`src/rtl/fsm_seq_pkg.sv`:
```
// Shared state encodings, default display codes and synchronizer slot indices
// for the start/advance sequencer.
package fsm_seq_pkg;

  typedef enum logic [2:0] {
    ST_IDLE  = 3'd0,
    ST_COUNT = 3'd1,
    ST_WAIT  = 3'd2,
    ST_DONE  = 3'd3
  } state_e;

  localparam logic [7:0] DISP_IDLE  = 8'd0;
  localparam logic [7:0] DISP_COUNT = 8'd10;
  localparam logic [7:0] DISP_WAIT  = 8'd5;
  localparam logic [7:0] DISP_DONE  = 8'd15;

  localparam int NUM_SYNC   = 3;
  localparam int SYNC_START = 0;
  localparam int SYNC_ADV   = 1;
  localparam int SYNC_ABORT = 2;

endpackage

```
`src/rtl/fsm_sequencer_sync_edge.sv`:
```
// Two-flop synchronizer with registered level and a one-cycle rising-edge pulse
// that appears in the same cycle the synchronized level first goes high.
module sync_edge (
  input  logic clk,
  input  logic reset,
  input  logic in_i,
  output logic lvl_o,
  output logic edge_o
);

  logic s1_q, s2_q, edge_q;

  always_ff @(posedge clk or negedge reset) begin
    if (!reset) begin
      s1_q   <= 1'b0;
      s2_q   <= 1'b0;
      edge_q <= 1'b0;
    end else begin
      s1_q   <= in_i;
      s2_q   <= s1_q;
      edge_q <= s1_q & ~s2_q;
    end
  end

  assign lvl_o  = s2_q;
  assign edge_o = edge_q;

endmodule

```
`src/rtl/fsm_sequencer.sv`:
```
// Start/count/wait/done sequencer: counts prescaled ticks up to a latched target,
// then steps through WAIT and DONE on advance edges; abort returns to IDLE.
module fsm_sequencer
  import fsm_seq_pkg::*;
#(
  parameter int         COUNT_W  = 8,
  parameter int         PRESCALE = 10_000_000,
  parameter logic [7:0] D_IDLE   = DISP_IDLE,
  parameter logic [7:0] D_COUNT  = DISP_COUNT,
  parameter logic [7:0] D_WAIT   = DISP_WAIT,
  parameter logic [7:0] D_DONE   = DISP_DONE
) (
  input  logic               clk,
  input  logic               reset,
  input  logic               start,
  input  logic               advance,
  input  logic               abort,
  input  logic [COUNT_W-1:0] count_target,
  output logic [7:0]         disp,
  output logic [2:0]         state,
  output logic [COUNT_W-1:0] count,
  output logic               busy,
  output logic               done
);

  localparam int PRE_W = (PRESCALE > 1) ? $clog2(PRESCALE) : 1;
  localparam logic [PRE_W-1:0] PRE_LAST = PRE_W'(PRESCALE - 1);

  logic [NUM_SYNC-1:0] sync_in, sync_lvl, sync_edge_p;
  logic [2:0]          sync_unused;

  assign sync_in[SYNC_START] = start;
  assign sync_in[SYNC_ADV]   = advance;
  assign sync_in[SYNC_ABORT] = abort;

  for (genvar i = 0; i < NUM_SYNC; i++) begin : g_sync
    sync_edge u_sync (
      .clk    (clk),
      .reset  (reset),
      .in_i   (sync_in[i]),
      .lvl_o  (sync_lvl[i]),
      .edge_o (sync_edge_p[i])
    );
  end

  // Abort is level-only; start/advance are edge-only.
  assign sync_unused = {sync_lvl[SYNC_START], sync_lvl[SYNC_ADV], sync_edge_p[SYNC_ABORT]};

  logic start_e, adv_e, abort_l;
  assign start_e = sync_edge_p[SYNC_START];
  assign adv_e   = sync_edge_p[SYNC_ADV];
  assign abort_l = sync_lvl[SYNC_ABORT];

  state_e             state_q;
  logic [7:0]         disp_q;
  logic [COUNT_W-1:0] count_q, target_q;
  logic [PRE_W-1:0]   pre_q;
  logic               busy_q, done_q;
  logic               tick;

  assign tick = (pre_q == PRE_LAST);

  always_ff @(posedge clk or negedge reset) begin
    if (!reset) begin
      state_q  <= ST_IDLE;
      disp_q   <= D_IDLE;
      count_q  <= '0;
      target_q <= '0;
      pre_q    <= '0;
      busy_q   <= 1'b0;
      done_q   <= 1'b0;
    end else begin
      done_q <= 1'b0;
      if (abort_l) begin
        state_q <= ST_IDLE;
        disp_q  <= D_IDLE;
        busy_q  <= 1'b0;
        count_q <= '0;
        pre_q   <= '0;
      end else begin
        case (state_q)
          ST_IDLE: begin
            count_q <= '0;
            if (start_e) begin
              state_q  <= ST_COUNT;
              disp_q   <= D_COUNT;
              busy_q   <= 1'b1;
              target_q <= count_target;
              pre_q    <= '0;
            end
          end
          ST_COUNT: begin
            if (tick) begin
              pre_q <= '0;
              // Exit compares before incrementing, so count never wraps.
              if (count_q == target_q) begin
                state_q <= ST_WAIT;
                disp_q  <= D_WAIT;
              end else begin
                count_q <= count_q + 1'b1;
              end
            end else begin
              pre_q <= pre_q + 1'b1;
            end
          end
          ST_WAIT: begin
            if (adv_e) begin
              state_q <= ST_DONE;
              disp_q  <= D_DONE;
              done_q  <= 1'b1;
            end
          end
          ST_DONE: begin
            if (adv_e) begin
              state_q <= ST_IDLE;
              disp_q  <= D_IDLE;
              busy_q  <= 1'b0;
              count_q <= '0;
            end
          end
          default: begin
            state_q <= ST_IDLE;
            disp_q  <= D_IDLE;
            busy_q  <= 1'b0;
            count_q <= '0;
          end
        endcase
      end
    end
  end

  assign state = state_q;
  assign disp  = disp_q;
  assign count = count_q;
  assign busy  = busy_q;
  assign done  = done_q;

endmodule

```
`config.mk`:
```
export PLATFORM = asap7
export DESIGN_NAME = fsm_sequencer
export DESIGN_NICKNAME = d
export VERILOG_FILES = /design/src/rtl/fsm_seq_pkg.sv /design/src/rtl/fsm_sequencer_sync_edge.sv /design/src/rtl/fsm_sequencer.sv
export SDC_FILE = /design/constraint.sdc
export NUM_CORES = 1
export LEC_CHECK = 0
export ABC_AREA = 1
export BUFFER_PORTS_ARGS = -buffer_cell BUFx2_ASAP7_75t_R
export CAP_MARGIN = 20
export CORE_ASPECT_RATIO = 0.8
export CORE_MARGIN = 1.2
export CORE_UTILIZATION = 55
export CORNER = BC
export DETAILED_ROUTE_END_ITERATION = 10
export PLACE_DENSITY = 0.84
export SLEW_MARGIN = 20
export SYNTH_ARGS = -nofsm -noshare
export SYNTH_HDL_FRONTEND = slang
export SYNTH_SLANG_ARGS = --single-unit
```
`constraint.sdc`:
```
# times in ps, capacitances in fF
create_clock -name clk -period 280 [get_ports clk]
set_input_delay 70 -clock clk [delete_from_list [all_inputs] [get_ports clk]]
set_output_delay 70 -clock clk [all_outputs]
set_load 2 [all_outputs]
```
==> summary.md, run 1 <==
| Metric | Value |
|---|---|
| Max-Slew Margin vs Limit | `44.5%` |
| Count of port buffers added during placement | `28` |
| Cells taking the most area after synthesis | `DFFASRHQNx1 41%, NAND2x1 11%, NOR2x1 7.2%, OAI21x1 7.0%, NAND3x1 4.0%` |
| Global-route usage over all layers | `7.31%` |
| Area share of the leading cell type in the synthesized netlist | `40.6%` |
| Run status | `complete, no violations` |
| Width of the die | `12.9 um` |
| Number of buffers added to fix hold violations after cts | `0` |
| Total wire length after detailed routing | `786 um` |
| RSZ-0062 raised after global routing | `no` |
| Library cell with the highest instance count after synthesis | `NAND2x1` |
| Final design instance area without fill | `54.3 um2` |
| Sequential share of the synthesized area | `40.6%` |
| Area Overhead vs Synth | `11.8%` |
| Post-place setup slack | `50.6 ps` |
| Cell row count | `30` |
| DRC marker count from the first detailed-route iteration | `47` |
| Unique masters post-synth | `33` |
| CP arrival | `270 ps` |
| Initial standard-cell utilization of the core | `57.5%` |
| Fraction of the core area covered by cells at the end of the flow | `64.3%` |
| CTS sink count | `52` |
| Highest Clock Rate | `4180 MHz` |
| Dominant cell type by area after synthesis | `DFFASRHQNx1` |
| Boundary Pins | `34` |
| Maximum number of pins on one net before global-route repair | `53` |
| Worst-path clk slew | `41 ps` |
| Instance area at placement | `53.6 um2` |
| Maximum cell stage delay along the critical path | `62 ps` |
| CP Data Required Time | `311 ps` |
| Global-route wire length before repair | `1310 um` |
| Number of buffers created by CTS | `5` |
| Layout fillers | `418` |
| Deepest level of the CTS H-tree | `2` |
| Worst Hold Launch | `abort` |
| Post-route clock period utilization | `85.5%` |
| GP Congestion | `0.607` |
| Die Ht | `10.8 um` |
| Residual DRC count | `0` |
| Transition at the pin with the smallest max-transition slack | `177 ps` |
| Crit-path max FO | `18` |
| Setup crit end kind | `flip-flop` |
| Share of cells above drive strength 1 | `24.0%` |
| Max rail drop VDD | `0.00608 V` |
| Most frequent cells after synthesis | `61 x NAND2x1, 52 x DFFASRHQNx1, 41 x INVx1, 40 x NOR2x1, 29 x OAI21x1` |
| Maximum root-to-sink buffer count | `2` |
| Placed insts | `481` |
| Number of gates resized after CTS | `0` |
| Design Power | `807 uW` |
| LEAKAGE | `25.4 nW` |
| Cell chain of the critical path | `NOR2x2 > NAND2x2 > NOR2x2 > NAND2x2 > OAI21x1 > NAND2x2 > OAI21x1 > NOR2x2` |
| Post-synthesis sequential element count | `52` |
| Origin of the critical flop-to-flop path | `pre_q[0]` |
| Number of setup violations in the final report | `0` |
| Cell area power density | `14,900 nW/um2` |
| Type of the tightest min-delay check | `in -> reg` |
| Clock root buffer | `BUFx2` |
| Kind of launch point of the worst setup path | `flip-flop` |
| Final min period | `239 ps` |
| CTS tree | `built` |
| Worst-skew pair later-pin latency | `46 ps` |
| Number of max-slew violations in the final report | `0` |
| Routed length per placed instance | `1.61 um` |
| Critical path class | `reg -> reg` |
| Worst clock skew | `6.99 ps` |
| Final layout net count | `441` |
| DRT Pass-1 Iters | `3` |
| Tightest hold margin | `18.5 ps` |
| Cell area after technology mapping | `48.5 um2` |
| Antenna diode count | `0` |
| Total vias in the final route | `3,102` |
| HPWL Detailed | `614 um` |
| Post-Layout Cell Count | `489` |
| Setup ws final | `40.6 ps` |
| Vias in the first global route | `2,735` |
| Number of vias per cell | `6.34` |
| Hold violation total from the final report | `0` |
| Gr ovfl total | `0` |
| Post-synthesis area per instance | `0.139 um2` |
| Floorplan die area | `139 um2` |
| Async set-reset flop share out of synthesis | `100%` |
| Warning count from the yosys run | `1` |
| Ys flop type | `DFFASRHQNx1` |
| Cells after synthesis | `350` |
| Residual antenna-violating net count after detailed routing | `0` |
| CP startpoint | `pre_q[0]` |
| Sum of negative setup slack | `0 ps` |
| # Post-CTS Setup Buffers | `0` |
| Slowest library cell on the worst path | `DFFASRHQNx1` |
| Number of violations of the max-capacitance limit | `0` |
| Core footprint | `84.4 um2` |
==> registers in the layout, summed over array words and instances, names as in the netlist <==
register and flops:
pre_q 24, count 8, target_q 8, g_sync.u_sync.lvl_o 3
g_sync.u_sync.s1_q 3, busy 1, done 1, disp 2
g_sync.u_sync.edge_o 2
==> critical path: cells and delay by family, from the launching register on <==
| family | cells | cell delay (ps) |
|---|---|---|
| AND/OR/NAND/NOR | 6 | 112 |
| flip-flops | 1 | 62 |
| AO/OA/AOI/OAI | 2 | 45 |
==> logic make-up after synthesis <==
| family | after synthesis | synth area share, % |
|---|---|---|
| and+or+nand+nor | 158 | 33.1 |
| AOI/OAI and AO/OA | 63 | 14.7 |
| buffers and inverters | 63 | 7.42 |
| DFF | 52 | 40.6 |
| xor gates and xnor gates | 12 | 3.97 |
| other | 2 | 0.180 |
==> cell usage in the layout, fill, tap and decap left out, types with 4 or more instances in the layout <==
cell	count
NAND2x1	61
DFFASRHQNx1	52
TIEHIx1	52
INVx1	41
NOR2x1	40
BUFx2	33
OAI21x1	29
OA21x2	14
AOI21x1	13
NAND3x1	12
AND2x2	10
XNOR2x2	8
INVx2	6
NOR2x2	5
NAND2x2	5
AO21x1	5
TIELOx1	5
XOR2x2	4
AND3x1	4
AND3x2	4
AND3x4	4
==> path summary, 6_finish.rpt <==
path                                      endpoint  slack (ps)  cells past startpoint
setup / recovery                         pre_q[14]          41                      8
hold reg to reg             g_sync[0].u_sync.lvl_o          31                      1
setup reg to reg                         pre_q[14]          41                      8
min in group asynchronous                pre_q[18]          53                      1
max in group asynchronous  g_sync[0].u_sync.edge_o         188                      1
hold / removal               g_sync[2].u_sync.s1_q          18                      1
==> final cells by class <==
| type | instances | area, um2 | share of cell area (%) |
|---|---|---|---|
| clock buffer | 5 | 0.365 | 0.672 |
| clock inverter | 3 | 0.306 | 0.564 |
| inverter | 49 | 2.30 | 4.25 |
| multi-input combinational | 233 | 25.1 | 46.3 |
| sequential | 52 | 19.7 | 36.3 |
| tap | 60 | 1.75 | 3.22 |
| tie | 57 | 2.49 | 4.59 |
| timing repair buffer | 30 | 2.22 | 4.08 |
==> metal layers <==
metal	vias up	wire length, um	track usage, %
M1	1187	-	-
M2	1736	342	18.8
M3	155	361	13.3
M4	24	68	2.09
M5	0	13	1.49
M6	0	0	0
M7	-	0	0
==> power breakdown <==
group          internal (mW)  leakage (nW)  switching (mW)
logic                  0.154          19.4           0.220
registers              0.250          5.53          0.0465
clock network         0.0353         0.462           0.102
(Power assumes the default switching activity.)
==> inputs of run 2 (changes only) <==
BUFFER_PORTS_ARGS = not set   (was -buffer_cell BUFx2_ASAP7_75t_R)
CORE_MARGIN = not set   (was 1.2)
DONT_BUFFER_PORTS = 1   (was not set)
PLACE_DENSITY = 0.81   (was 0.84)
clock period = 230 ps   (was 280 ps; I/O delays follow)
==> run 2 against run 1 <==
- clock skew shrank 1.5 ps
- fmax rose by 9.1%
- utilization down 0.40 points
- global-route usage up 0.36 points
==> summary.md, run 2 (same netlist as run 1, synthesis figures left out) <==
| Metric | Value |
|---|---|
| Run status | `complete, no violations` |
| Die Ht | `10.4 um (-3.7%)` |
| GP Congestion | `0.584 (-3.8%)` |
| Highest Clock Rate | `4560 MHz (+9.1%)` |
| Global-route wire length before repair | `1290 um (-1.1%)` |
| Gr ovfl total | `0 (unchanged)` |
| Width of the die | `12.5 um (-3.1%)` |
| Deepest level of the CTS H-tree | `2 (unchanged)` |
| Number of gates resized after CTS | `0 (unchanged)` |
| Maximum cell stage delay along the critical path | `55 ps (-6 ps)` |
| Number of setup violations in the final report | `0 (unchanged)` |
| HPWL Detailed | `614 um (about the same)` |
| Area Overhead vs Synth | `11.1%` |
| Switching power total | `443 uW (+21%)` |
| Final min period | `219 ps (-20.0 ps)` |
| Top cell by count, worst path | `NAND2x1` |
| CP arrival | `252 ps (-18 ps)` |
| Number of violations of the max-capacitance limit | `0 (unchanged)` |
| RSZ-0062 raised after global routing | `no` |
| Transition at the pin with the smallest max-transition slack | `168 ps (-9.02 ps)` |
| Residual DRC count | `0 (unchanged)` |
| Number of vias per cell | `6.29 (-0.85%)` |
| Crit-path max FO | `10 (-8)` |
| Global-route usage over all layers | `7.66% (+0.36 points)` |
| Worst-path clk slew | `38 ps (-4 ps)` |
| Commonest non-fill, non-tap cells in the layout | `61 x NAND2x1, 52 x DFFASRHQNx1, 52 x TIEHIx1` |
| Switching fraction of total power | `44.0% (-1.6 points)` |
| WL M2 | `317 um (-7.3%)` |
| CP startpoint | `disp[1]` |
| DRC marker count from the first detailed-route iteration | `96 (+100%)` |
| Fraction of the core area covered by cells at the end of the flow | `63.9% (-0.40 points)` |
| Instance area at placement | `52.3 um2 (-2.3%)` |
| Boundary Pins | `34 (unchanged)` |
| Floorplan die area | `130 um2 (-6.7%)` |
| Post-route clock period utilization | `95.4% (+9.9 points)` |
| Routed length on M4 | `73 um (+7.4%)` |
| Cell chain of the critical path | `NAND2x1 > NOR2x1 > AOI21x1 > BUFx3 > NAND2x1 > OR2x2 > NAND2x1 > AND3x2` |
| CP Data Required Time | `263 ps (-48 ps)` |
| Number of flip-flops in the largest register | `24 (unchanged)` |
| Vias in the first global route | `2,756 (+0.77%)` |
| Design Power | `1.01 mW (+25%)` |
| CTS sink count | `52 (unchanged)` |
| Total vias in the final route | `2,994 (-3.5%)` |
| Post-Layout Cell Count | `476 (-2.7%)` |
| DRT Pass-1 Iters | `3 (unchanged)` |
| Worst-skew pair later-pin latency | `44 ps (-2 ps)` |
| Origin of the critical flop-to-flop path | `disp[1]` |
| Portion of total power attributed to sequential cells | `35.5% (-1.3 points)` |
| Register bank with the most flops | `pre_q` |
| CTS tree | `built` |
| Most common cell after layout, fill and taps aside | `NAND2x1` |
| Clock root buffer | `BUFx2` |
| Total M3 wirelength after detailed routing | `374 um (+3.6%)` |
| Cell row count | `30 (unchanged)` |
| Maximum root-to-sink buffer count | `2 (unchanged)` |
| Kind of launch point of the worst setup path | `flip-flop` |
| Hold violation total from the final report | `0 (unchanged)` |
| Final layout net count | `428 (-2.9%)` |
| Layout fillers | `460 (+10%)` |
| Sum of negative setup slack | `0 ps (unchanged)` |
| Cell area power density | `18,700 nW/um2 (+26%)` |
| Residual antenna-violating net count after detailed routing | `0 (unchanged)` |
| Worst Hold Launch | `advance` |
| Total wire length after detailed routing | `784 um (-0.25%)` |
| Share of total power in combinational logic | `45.9% (-0.4 points)` |
| Max rail drop VDD | `0.00793 V (+30%)` |
| Slowest library cell on the worst path | `DFFASRHQNx1` |
| Antenna diode count | `0 (unchanged)` |
| Final design instance area without fill | `53.9 um2 (-0.62%)` |
| LEAKAGE | `25.5 nW (+0.61%)` |
| Type of the tightest min-delay check | `in -> reg` |
| Critical path class | `reg -> reg` |
| Max-Slew Margin vs Limit | `47.4% (+2.8 points)` |
| Count of port buffers added during placement | `0 (-100%)` |
| Number of max-slew violations in the final report | `0 (unchanged)` |
| Int Power | `564 uW (+28%)` |
| Routed length per placed instance | `1.65 um (+2.5%)` |
| Worst clock skew | `5.50 ps (-1.49 ps)` |
| Share of cells above drive strength 1 | `21.6% (-2.4 points)` |
| Initial standard-cell utilization of the core | `57.5% (unchanged)` |
| Number of buffers created by CTS | `5 (unchanged)` |
| Placed insts | `462 (-4.0%)` |
| Setup crit end kind | `flip-flop` |
| Clock network fraction of design power | `18.6% (+1.6 points)` |
| Maximum number of pins on one net before global-route repair | `53 (unchanged)` |
| Core footprint | `84.4 um2 (unchanged)` |
## run 2: metal layers
metal | global-route usage, % | share of wire (%) | vias up
M1 | - | - | 1161
M7 | 0 | 0 | -
M4 | 1.85 | 9.3 | 30
M6 | 0 | 0 | 0
M2 | 19.9 | 40 | 1641
M5 | 1.84 | 2.4 | 0
M3 | 14.2 | 48 | 162
## run 2: final timing paths
check	slack, ps	cells after the start	end
min in group asynchronous	40	1	g_sync[1].u_sync.s1_q
min reg2reg	32	1	g_sync[2].u_sync.lvl_o
max in group asynchronous	151	1	pre_q[23]
max reg2reg	11	8	pre_q[3]
min	8	1	g_sync[1].u_sync.s1_q
max	11	8	pre_q[3]
## run 2: stage by stage
stage,hold slack (ps),setup slack (ps)
after CTS,7.38,4.59
after global routing,4.77,7.80
final,7.71,10.6
after global placement,31.0,17.2
after floorplan,30.8,12.2
after detailed placement,31.3,12.8
## run 2: what timing repair did
action,4_1_cts,5_1_grt
setup buffers,0,2
hold buffers,4,0
endpoints found under the setup margin,0,2
hold endpoints to repair,55,0
## run 2: critical path, delay by kind of cell (launching register included)
kind,cells,cell delay (ps)
and+or+nand+nor,6,110
AOI/OAI and AO/OA,1,14
buffers and inverters,1,27
DFF,1,55
## run 2: power by group through the flow
stage                     Sequential, mW  Clock (mW)  Combinational [mW]
after floorplan                    0.363           0               0.420
after global placement             0.364           0               0.431
after detailed placement           0.365           0               0.436
after CTS                          0.358       0.190               0.445
after global routing               0.361       0.199               0.482
final                              0.357       0.188               0.462
## run 2: final cells by class
| class | instances | area (um2) | area share (%) |
|---|---|---|---|
| inverter | 49 | 2.30 | 4.27 |
| clock inverter | 2 | 0.408 | 0.757 |
| multi-input combinational | 233 | 25.1 | 46.6 |
| sequential | 52 | 19.7 | 36.6 |
| clock buffer | 6 | 0.598 | 1.11 |
| timing repair buffer | 17 | 1.55 | 2.87 |
| tie | 57 | 2.49 | 4.62 |
| tap | 60 | 1.75 | 3.24 |
==> inputs of run 3 (changes only) <==
CORE_ASPECT_RATIO = not set   (was 0.8)
MAX_ROUTING_LAYER = M5   (was not set)
==> run 3 against run 2 <==
- combinational power down 2%
- critical path type unchanged
- worst hold slack got worse by 0.45 ps
- flip-flop and latch count unchanged
- sequential share of layout area barely moved
- final area is 0.14% lower
- routed wire length decreased by 1.5%
- non-clock buffer count fell by 2
- fmax shrank 0.31%
- total power is 2.7% lower
- clock power down 12%
- sequential power increased by 2%
- register-to-register slack hardly changed
==> summary.md, run 3 (same netlist as run 1, synthesis figures left out) <==
| Metric | Value |
|---|---|
| Run status | `complete, no violations` |
| Area Overhead vs Synth | `11.0%` |
| CP Data Required Time | `264 ps (about the same)` |
| Top cell by count, worst path | `NAND2x1` |
| Antenna diode count | `0 (unchanged)` |
| Slowest library cell on the worst path | `DFFASRHQNx1` |
| Post-route clock period utilization | `95.7% (+0.29 points)` |
| Residual DRC count | `0 (unchanged)` |
| Die Ht | `11.4 um (+9.5%)` |
| Transition at the pin with the smallest max-transition slack | `187 ps (+18.2 ps)` |
| Cell row count | `34 (+13%)` |
| Number of buffers created by CTS | `5 (unchanged)` |
| Share of cells above drive strength 1 | `21.3% (-0.38 points)` |
| Instance area at placement | `52.4 um2 (+0.11%)` |
| Boundary Pins | `34 (unchanged)` |
| RSZ-0062 raised after global routing | `no` |
| Worst-skew pair later-pin latency | `45 ps (about the same)` |
| Global-route wire length before repair | `1320 um (+2.4%)` |
| Setup slack on the worst flop-to-flop path | `10 ps (about the same)` |
| Number of max-slew violations in the final report | `0 (unchanged)` |
| DRC marker count from the first detailed-route iteration | `31 (-68%)` |
| Residual antenna-violating net count after detailed routing | `0 (unchanged)` |
| Width of the die | `11.4 um (-8.9%)` |
| Number of gates resized after CTS | `0 (unchanged)` |
| Number of buffer and inverter instances along the worst setup path | `1 (unchanged)` |
| Count of port buffers added during placement | `0 (unchanged)` |
| Core footprint | `85.8 um2 (+1.6%)` |
| Total wire length after detailed routing | `772 um (-1.5%)` |
| Maximum cell stage delay along the critical path | `56 ps (about the same)` |
| Max-Slew Margin vs Limit | `41.7% (-5.7 points)` |
| Commonest non-fill, non-tap cells in the layout | `61 x NAND2x1, 52 x DFFASRHQNx1, 52 x TIEHIx1` |
| Gr ovfl total | `0 (unchanged)` |
| Layout fillers | `464 (+0.87%)` |
| Floorplan die area | `130 um2 (-0.19%)` |
| Final layout net count | `426 (-0.47%)` |
| Number of vias per cell | `6.24 (-0.72%)` |
| Final min period | `220 ps (+0.676 ps)` |
| Clock root buffer | `BUFx2` |
| Cell chain of the critical path | `NAND2x1 > NOR2x1 > AOI21x1 > BUFx3 > NAND2x1 > OR2x2 > NAND2x1 > AND3x2` |
| Number of flip-flops in the largest register | `24 (unchanged)` |
| Vias in the first global route | `2,860 (+3.8%)` |
| Routed length per placed instance | `1.60 um (-2.8%)` |
| Worst clock skew | `6.24 ps (+0.739 ps)` |
| Top Family by Delay on Critical Path | `simple AND/OR/NAND/NOR gates` |
| Kind of launch point of the worst setup path | `flip-flop` |
| HPWL Detailed | `606 um (-1.3%)` |
| Total vias in the final route | `3,010 (+0.53%)` |
| Hold violation total from the final report | `0 (unchanged)` |
| Most common cell after layout, fill and taps aside | `NAND2x1` |
| CTS tree | `built` |
| Worst Hold Launch | `advance` |
| GP Congestion | `0.578 (-0.94%)` |
| Cell area power density | `18,200 nW/um2 (-2.6%)` |
| Number of setup violations in the final report | `0 (unchanged)` |
| Reg2Reg Depth | `8 (unchanged)` |
| Deepest level of the CTS H-tree | `2 (unchanged)` |
| Type of the tightest min-delay check | `in -> reg` |
| Origin of the critical flop-to-flop path | `disp[1]` |
| DRT Pass-1 Iters | `3 (unchanged)` |
| Setup crit end kind | `flip-flop` |
| Max rail drop VDD | `0.00773 V (-2.5%)` |
| Initial standard-cell utilization of the core | `56.6% (-0.90 points)` |
| CTS sink count | `52 (unchanged)` |
| Sequential cell area | `19.7 um2 (unchanged)` |
| Worst Hold Path Cells | `1 (unchanged)` |
| Critical path class | `reg -> reg` |
| End point of the worst hold path | `g_sync[1].u_sync.s1_q` |
| Crit-path max FO | `10 (unchanged)` |
| Worst-path clk slew | `40 ps (+2 ps)` |
| Highest Clock Rate | `4540 MHz (-0.31%)` |
| Register bank with the most flops | `pre_q` |
| CP arrival | `254 ps (+2 ps)` |
| Maximum number of pins on one net before global-route repair | `53 (unchanged)` |
| LEAKAGE | `25.1 nW (-1.8%)` |
| Final design instance area without fill | `53.9 um2 (-0.14%)` |
| Global-route usage over all layers | `10.5% (+2.8 points)` |
| Area used by multi-input combinational logic | `25.1 um2 (unchanged)` |
| Worst reg2reg endpoint | `pre_q[3]` |
| Sum of negative setup slack | `0 ps (unchanged)` |
| Maximum root-to-sink buffer count | `2 (unchanged)` |
| Number of violations of the max-capacitance limit | `0 (unchanged)` |
run 3: changes by cell type in the layout (fill, tap and decap cells not counted):
cell,delta
BUFx12,-1
INVx5,+1
BUFx3,-2
run 3: how the worst max path moves through the flow:
| stage | startpoint | end | slack (ps) | depth (start not counted) |
|---|---|---|---|---|
| 6_report | disp[1] | pre_q[3] | 10 | 8 |
| 4_1_cts | pre_q[0] | pre_q[16] | 4 | 7 |
| 5_1_grt | disp[1] | pre_q[4] | 2 | 9 |
| 2_1_floorplan | pre_q[0] | pre_q[16] | 12 | 8 |
| 3_5_place_dp | pre_q[0] | pre_q[14] | 12 | 8 |
| 3_3_place_gp | pre_q[0] | pre_q[14] | 15 | 8 |
run 3: cell type report:
class                      instances  area share [%]
clock buffer                       5           0.677
clock inverter                     3           0.947
inverter                          49            4.28
multi-input combinational        233            46.6
sequential                        52            36.6
tap                               68            3.68
tie                               57            4.63
timing repair buffer              15            2.54
run 3: worst reg2reg max path: cells and delay by family (launching register included):
| kind | cells | stage delay, ps |
|---|---|---|
| and+or+nand+nor | 6 | 112 |
| AOI/OAI and AO/OA | 1 | 15 |
| buffers and inverters | 1 | 27 |
| DFF | 1 | 56 |
run 3: metal layers:
metal / vias up / wire length (um) / track usage (%)
M5: 0 / 23 / 1.89
M6: 0 / 0 / -
M2: 1689 / 295 / 18.3
M7: - / 0 / -
M4: 28 / 53 / 1.69
M1: 1157 / - / -
M3: 136 / 400 / 17.1
run 3: metrics by stage:
stage	utilization (%)	hold WS, ps	instances	setup slack [ps]	power [mW]
CTS	62.5	6.74	480	4.11	0.968
global route	62.8	3.70	482	1.82	1.02
finish	62.8	7.26	482	9.97	0.980
floorplan	-	30.8	405	12.2	0.783
detailed placement	61.1	31.5	468	12.1	0.798
global placement	61.1	31.0	468	15.4	0.792
run 3: what timing repair did:
item	4_1_cts	5_1_grt
endpoints found under the setup margin	0	8
endpoints found under the hold margin	55	0
hold buffers	4	0
setup buffers	0	2
run 3: report_power, final:
| part | total, mW | switching [mW] | internal (mW) |
|---|---|---|---|
| clock network | 0.165 | 0.122 | 0.0425 |
| logic | 0.453 | 0.265 | 0.188 |
| registers | 0.363 | 0.0582 | 0.305 |
